$ cat src/rtl/rsc_encoder_pair.sv
// Paired 8-state RSC constituent encoders (g0=1+D^2+D^3, g1=1+D+D^3) for the NB-IoT turbo encoder.
// After K accepted bits both shift registers freeze and are presented with done=2'b11 for trellis termination.
module rsc_encoder_pair #(
   parameter int KW   = 13,
   parameter int KMIN = 40,
   parameter int KMAX = 6144
) (
   input  logic          clk,
   input  logic          rst,
   input  logic          start,
   input  logic [KW-1:0] blk_len,
   input  logic          in_valid,
   input  logic          c_in,
   input  logic          ci_in,
   output logic          out_valid,
   output logic          x,
   output logic          z,
   output logic          zi,
   output logic          busy,
   output logic          err,
   output logic [0:1]    done,
   output logic [1:3]    n,
   output logic [1:3]    m
);

   typedef enum logic [1:0] {IDLE, RUN, DONE} state_t;

   state_t        r_state, w_nextState;
   logic [KW-1:0] r_blkLen, r_count;
   logic [1:3]    r_n, r_m;
   logic [0:1]    r_done;
   logic          r_outValid, r_x, r_z, r_zi, r_err;

   logic w_legal, w_accept, w_last;
   logic w_a1, w_z1, w_a2, w_z2;

   // A start in the same cycle as a data bit takes priority, so that bit is never accepted.
   assign w_legal  = (blk_len >= KW'(KMIN)) && (blk_len <= KW'(KMAX));
   assign w_accept = (r_state == RUN) && in_valid && !start;
   assign w_last   = w_accept && (r_count == (r_blkLen - KW'(1)));

   assign w_a1 = c_in ^ r_n[2] ^ r_n[3];
   assign w_z1 = w_a1 ^ r_n[1] ^ r_n[3];
   assign w_a2 = ci_in ^ r_m[2] ^ r_m[3];
   assign w_z2 = w_a2 ^ r_m[1] ^ r_m[3];

   always_comb begin
      w_nextState = r_state;
      if (start) begin
         w_nextState = w_legal ? RUN : IDLE;
      end else if (w_last) begin
         w_nextState = DONE;
      end
   end

   // State registers are only touched by start or an accepted bit; otherwise the encoders hold.
   always_ff @(posedge clk) begin
      if (rst) begin
         r_state    <= IDLE;
         r_blkLen   <= '0;
         r_count    <= '0;
         r_n        <= 3'b000;
         r_m        <= 3'b000;
         r_done     <= 2'b00;
         r_outValid <= 1'b0;
         r_x        <= 1'b0;
         r_z        <= 1'b0;
         r_zi       <= 1'b0;
         r_err      <= 1'b0;
      end else begin
         r_state    <= w_nextState;
         r_outValid <= w_accept;
         if (start) begin
            r_n     <= 3'b000;
            r_m     <= 3'b000;
            r_done  <= 2'b00;
            r_count <= '0;
            r_err   <= !w_legal;
            if (w_legal) begin
               r_blkLen <= blk_len;
            end
         end else if (w_accept) begin
            r_n     <= {w_a1, r_n[1], r_n[2]};
            r_m     <= {w_a2, r_m[1], r_m[2]};
            r_x     <= c_in;
            r_z     <= w_z1;
            r_zi    <= w_z2;
            r_count <= r_count + KW'(1);
            if (w_last) begin
               r_done <= 2'b11;
            end
         end
      end
   end

   assign out_valid = r_outValid;
   assign x         = r_x;
   assign z         = r_z;
   assign zi        = r_zi;
   assign busy      = (r_state == RUN);
   assign err       = r_err;
   assign done      = r_done;
   assign n         = r_n;
   assign m         = r_m;

endmodule

$ cat config.mk
export PLATFORM = asap7
export DESIGN_NAME = rsc_encoder_pair
export DESIGN_NICKNAME = d
export VERILOG_FILES = /design/src/rtl/rsc_encoder_pair.sv
export SDC_FILE = /design/constraint.sdc
export NUM_CORES = 1
export LEC_CHECK = 0
export BUFFER_PORTS_ARGS = -buffer_cell BUFx2_ASAP7_75t_R
export CAP_MARGIN = 25
export CORE_UTILIZATION = 55
export CORNER = BC
export CTS_BUF_LIST = BUFx16f_ASAP7_75t_R
export DETAILED_ROUTE_END_ITERATION = 7
export PLACE_DENSITY = 0.86
export SKIP_CTS_REPAIR_TIMING = 1
export SLEW_MARGIN = 40
export SYNTH_ARGS = -nofsm -noshare
export SYNTH_HDL_FRONTEND = slang
export SYNTH_SLANG_ARGS = --single-unit
$ cat constraint.sdc
# times in ps, capacitances in fF
create_clock -name clk -period 290 [get_ports clk]
set_input_delay 14.5 -clock clk [delete_from_list [all_inputs] [get_ports clk]]
set_output_delay 14.5 -clock clk [all_outputs]
set_load 1 [all_outputs]
==> results.json, run 1 <==
{
  "die_x_um": 9.49,
  "finalNetCount": 281,
  "gp_congestion": 0.518,
  "cp_slowest_cell": "DFFHQNx1",
  "die-area_um2": 90.1,
  "routed-wl-m4_um": 36,
  "cts_sinks": 40,
  "ff_latch_area_um2": 11.7,
  "synth_common_cells": "40 x DFFHQNx1, 38 x NAND2x1, 23 x OA211x2, 22 x INVx1, 19 x AND3x1",
  "synth.most_common_cell": "DFFHQNx1",
  "routed_wl_um": 496,
  "synth.net_count": 253,
  "clock-root-buffer": "BUFx16f",
  "crit_arrival_ps": 259,
  "htree_levels": 2,
  "placeableCoreArea_um2": 54.3,
  "ys_seq_area_share_pct": 37.8,
  "p_per_area_nw_per_um2": 15600,
  "grt_usage_pct": 7.21,
  "netlist_area_um2": 30.9,
  "vias_per_cell": 6.56,
  "dr.max_layer_used": "M5",
  "n_fill_cell": 272,
  "cts_made_buffers": 5,
  "cts_buffer_depth": 2,
  "cp-start-kind": "register",
  "grt_pass1_wl_um": 827,
  "first_iter_violations": 82,
  "multiInputGateArea_um2": 17.3,
  "grt_start_max_net_pins": 22,
  "tns_ps": 0,
  "critical_path.top_delay_family": "simple AND/OR/NAND/NOR gates",
  "setup_viol": 0,
  "grt_setup_unrepaired": "no",
  "peakVddDrop_mv": 4.29,
  "drtAntennaViolNets": 0,
  "drt-m2-wl_um": 205,
  "firstDrtPassIters": 3,
  "gr-total-overflow": 0,
  "period_needed_ps": 231,
  "cp.buffers_inverters": 1,
  "drc": 0,
  "path_cells": "INVx1 -> OR4x1 -> OA211x2 -> OR5x1 -> OR5x1 -> AO32x1",
  "ys_ff_latch": 40,
  "crit_fanout": 7,
  "cts_tree": "built",
  "hold_viol_final": 0,
  "finClkSkew_ps": 2.11,
  "slew_viol_final": 0,
  "antennaDiodeCount": 0,
  "avgSynthCellArea_um2": 0.132,
  "post-synth-top-area-fraction_pct": 37.8,
  "max_stage_delay_ps": 55,
  "max-cap-violations": 0,
  "async_flop_share_pct": 0,
  "ys_types": 27,
  "ioPinCount": 33,
  "synth_warnings": 1,
  "critPathKind": "register to register",
  "dp.cells": 308,
  "status": "completed",
  "clk_pin_slew_ps": 10,
  "tightestPinTransition_ps": 97.6,
  "hpwl_um": 366,
  "rows": 27,
  "io_buffers": 32,
  "path_common_cell": "OR5x1",
  "synthCells": 234,
  "via_count": 2078,
  "wire_per_inst_um": 1.56,
  "timing.hold.ws_ps": 3.02,
  "synth.largest_area_cell": "DFFHQNx1",
  "yosys-top-cells-area": "DFFHQNx1 38%, NAND2x1 11%, OA211x2 8.7%",
  "cp-end-kind": "register",
  "worstSkewPairLatency_ps": 32,
  "fin_crit_sh_pct": 79.8,
  "hold_path.class": "primary input to register",
  "synth_top_flop_cell": "DFFHQNx1",
  "slew_headroom_pct": 69.5,
  "area_growth_pct": 15.6,
  "leakagePower_uw": 0.0230,
  "fmax_mhz": 4320,
  "dr_wl_m3_um": 234,
  "required_ps": 318,
  "drive_above_1_share_pct": 40.3,
  "start_util_pct": 56.8,
  "grt_pass1_vias": 1914,
  "stdcell_count": 317,
  "die_h_um": 9.49
}
report_power, final:
group | leakage [µW] | internal [µW] | total [µW] | switching [µW]
sequential | 0.00653 | 218 | 228 | 9.98
combinational | 0.0147 | 46.1 | 79.9 | 33.8
clock | 0.00174 | 161 | 248 | 87.2
total | 0.0230 | 425 | 556 | 131
kinds of logic after synthesis:
logic type,Yosys count,share of synthesized area (%)
AOI/OAI and AO/OA,38,14.1
and+or+nand+nor,99,29.9
buffers and inverters,34,6.23
DFF,40,37.8
xor gates and xnor gates,23,12.0
sequential cells by signal, summed over array words and instances, names as in the netlist, 2 cells and up:
name / count
m: 3
r_state: 2
n: 3
r_blkLen: 13
r_count: 13
placed cells by master (no fill, tap or decap), drive strengths merged, types with 9 or more instances in the layout:
master	instances
AND3	19
XNOR2	14
BUF	38
OR2	10
NAND2	38
XOR2	9
OA211	23
OR3	9
INV	25
DFFHQN	40
metrics by stage:
stage               setup slack [ps]  util (%)  power, µW  area, µm²
floorplan                       67.7         -        300       30.9
global placement                61.1      62.3        312       33.8
detailed placement              56.7      62.3        312       33.8
CTS                             58.7      65.6        558       35.6
global route                    55.3      65.7        569       35.7
finish                          58.6      65.7        556       35.7
path summary, 6_finish.rpt:
| path | slack, ps | end | cells past startpoint | start |
|---|---|---|---|---|
| hold reg to reg | 38 | done[1] | 1 | done[1] |
| setup reg to reg | 59 | r_state[0] | 6 | r_blkLen[1] |
| setup / recovery | 59 | r_state[0] | 6 | r_blkLen[1] |
| hold / removal | 3 | r_blkLen[8] | 2 | blk_len[8] |
routing by layer:
layer,up-vias,GRT usage (%)
M2,1114,15.7
M1,853,-
M7,-,0
M4,25,3.12
M5,0,2.59
M3,86,13.8
M6,0,0
area by class of cell:
class / instances / area share, %
clock inverter: 3 / 0.531
timing repair buffer: 33 / 6.74
multi-input combinational: 160 / 48.4
sequential: 40 / 32.7
tap: 54 / 4.41
inverter: 22 / 2.70
clock buffer: 5 / 4.49
Note: power is estimated with default switching activity, not from simulation.
==> run 2: changes to the inputs <==
--- a/config.mk
+++ b/config.mk
@@ -7,7 +7,7 @@
 export LEC_CHECK = 0
 export BUFFER_PORTS_ARGS = -buffer_cell BUFx2_ASAP7_75t_R
 export CAP_MARGIN = 25
-export CORE_UTILIZATION = 55
+export CORE_UTILIZATION = 52
 export CORNER = BC
 export CTS_BUF_LIST = BUFx16f_ASAP7_75t_R
 export DETAILED_ROUTE_END_ITERATION = 7
==> constraint.sdc (replaced) <==
# times in ps, capacitances in fF
create_clock -name clk -period 190 [get_ports clk]
set_input_delay 9.5 -clock clk [delete_from_list [all_inputs] [get_ports clk]]
set_output_delay 9.5 -clock clk [all_outputs]
set_load 1 [all_outputs]
==> run 2 against run 1 <==
Design area is 14% higher. Register-to-register slack got worse by 85 ps. Combinational power increased by 94%. Routed wire length is 21% higher. Sequential power up 51%. Largest power group unchanged. Critical path depth rose by 2. Sequential cell count unchanged. Critical endpoint is now r_state[1]. Die area rose by 4.5%. First-iteration DRC count decreased by 66%. Largest cell class unchanged. Via count up 13%. The flow now finishes with violations (hold timing, setup timing).
==> results.json, run 2 (synthesized netlist as in run 1, its figures left out) <==
{
  "grt_start_max_net_pins": 21,
  "tns_ps": -116,
  "dp.cells": 345,
  "drtAntennaViolNets": 0,
  "htree_levels": 2,
  "routed_wl_um": 598,
  "cp-end-kind": "register",
  "antennaDiodeCount": 0,
  "io_buffers": 32,
  "timing.hold.ws_ps": -0.433,
  "required_ps": 212,
  "clk_pin_slew_ps": 10,
  "area_growth_pct": 31.3,
  "cp.buffers_inverters": 2,
  "slew_headroom_pct": 70.1,
  "crit_arrival_ps": 239,
  "crit_fanout": 4,
  "p_per_area_nw_per_um2": 22900,
  "finClkSkew_ps": 2.58,
  "place_ws_ps": -26.3,
  "cts_tree": "built",
  "tightestPinTransition_ps": 95.6,
  "first_iter_violations": 28,
  "setup_viol": 8,
  "grt_usage_pct": 7.78,
  "die_x_um": 9.71,
  "grt_setup_unrepaired": "yes",
  "slew_viol_final": 0,
  "clock-root-buffer": "BUFx16f",
  "status": "complete, but fails checks",
  "leakagePower_uw": 0.0289,
  "placeableCoreArea_um2": 58.0,
  "ff_latch_area_um2": 11.7,
  "stdcell_count": 365,
  "worstSkewPairLatency_ps": 32,
  "hpwl_um": 420,
  "firstDrtPassIters": 2,
  "cts_sinks": 40,
  "critPathKind": "register to register",
  "n_fill_cell": 236,
  "final_cell_mix": "40 x BUFx2, 39 x DFFHQNx1, 37 x NAND2x1",
  "fin_ws_ps": -26.4,
  "die_h_um": 9.71,
  "drc": 0,
  "hold_viol_final": 2,
  "wire_per_inst_um": 1.64,
  "grt_pass1_vias": 2246,
  "gp_congestion": 0.513,
  "via_count": 2355,
  "gr-total-overflow": 0,
  "cp-start-kind": "register",
  "peakVddDrop_mv": 6.30,
  "fmax_mhz": 4620,
  "ioPinCount": 33,
  "final_common_cell": "BUFx2",
  "period_needed_ps": 216,
  "cts_made_buffers": 5,
  "vias_per_cell": 6.45,
  "cp_slowest_cell": "DFFHQNx1",
  "finalNetCount": 327,
  "hold_path.class": "primary input to register",
  "path_cells": "BUFx3 -> XOR2x2 -> NOR2x1 -> AO21x1 -> OR5x1 -> OR5x1 -> BUFx3 -> AOI21x1",
  "critical_path.top_delay_family": "simple AND/OR/NAND/NOR gates",
  "die-area_um2": 94.2,
  "drive_above_1_share_pct": 50.8,
  "grt_pass1_wl_um": 962,
  "rows": 28,
  "max-cap-violations": 0,
  "fin_crit_sh_pct": 114,
  "post-route-util_pct": 69.9,
  "violations": "hold timing, setup timing",
  "reg_top3": "r_blkLen x13, r_count x13",
  "multiInputGateArea_um2": 17.7,
  "cts_buffer_depth": 2,
  "max_stage_delay_ps": 45,
  "start_util_pct": 53.3
}
==> run 2: layout make-up <==
type | count | area share (%)
flip-flops and latches | 40 | 28.8
inverters | 22 | 2.37
repair buffers | 79 | 16.0
multi-input cells | 160 | 43.7
clock buffers | 6 | 4.75
clock inverters | 2 | 0.324
well taps | 56 | 4.03
==> run 2: stage by stage <==
step	hold slack, ps	area [µm²]	total power (µW)
2_1_floorplan	5.90	31.3	462
3_3_place_gp	23.1	37.5	499
3_5_place_dp	23.6	37.5	501
4_1_cts	-10.2	39.6	926
5_1_grt	0.188	40.5	947
6_report	-0.433	40.5	930
==> run 2: per-layer routing <==
layer	routed length [µm]	vias up	GRT usage, %
M3	311	131	16.5
M5	18	0	2.29
M2	220	1249	15.9
M4	48	29	2.91
M1	-	946	-
M6	0	0	0
M7	0	-	0
==> run 2: worst reg2reg max path: stages (launching register included) <==
cell and delay (ps):
DFFHQNx1 45, BUFx3 21, XOR2x2 27, NOR2x1 8
AO21x1 18, OR5x1 32, OR5x1 31, BUFx3 18
AOI21x1 8
==> run 2: worst paths after layout <==
| path | start | end | slack [ps] | cells past startpoint |
|---|---|---|---|---|
| max | r_blkLen[1] | r_state[1] | -26 | 8 |
| max reg2reg | r_blkLen[1] | r_state[1] | -26 | 8 |
| min | blk_len[12] | r_blkLen[12] | -0.4 | 2 |
| min reg2reg | done[1] | done[1] | 38 | 1 |
==> run 2: power breakdown <==
group          switching, µW  total, µW  internal (µW)
Clock                    140        431            291
Combinational           64.6        155           90.6
Sequential              10.8        344            333
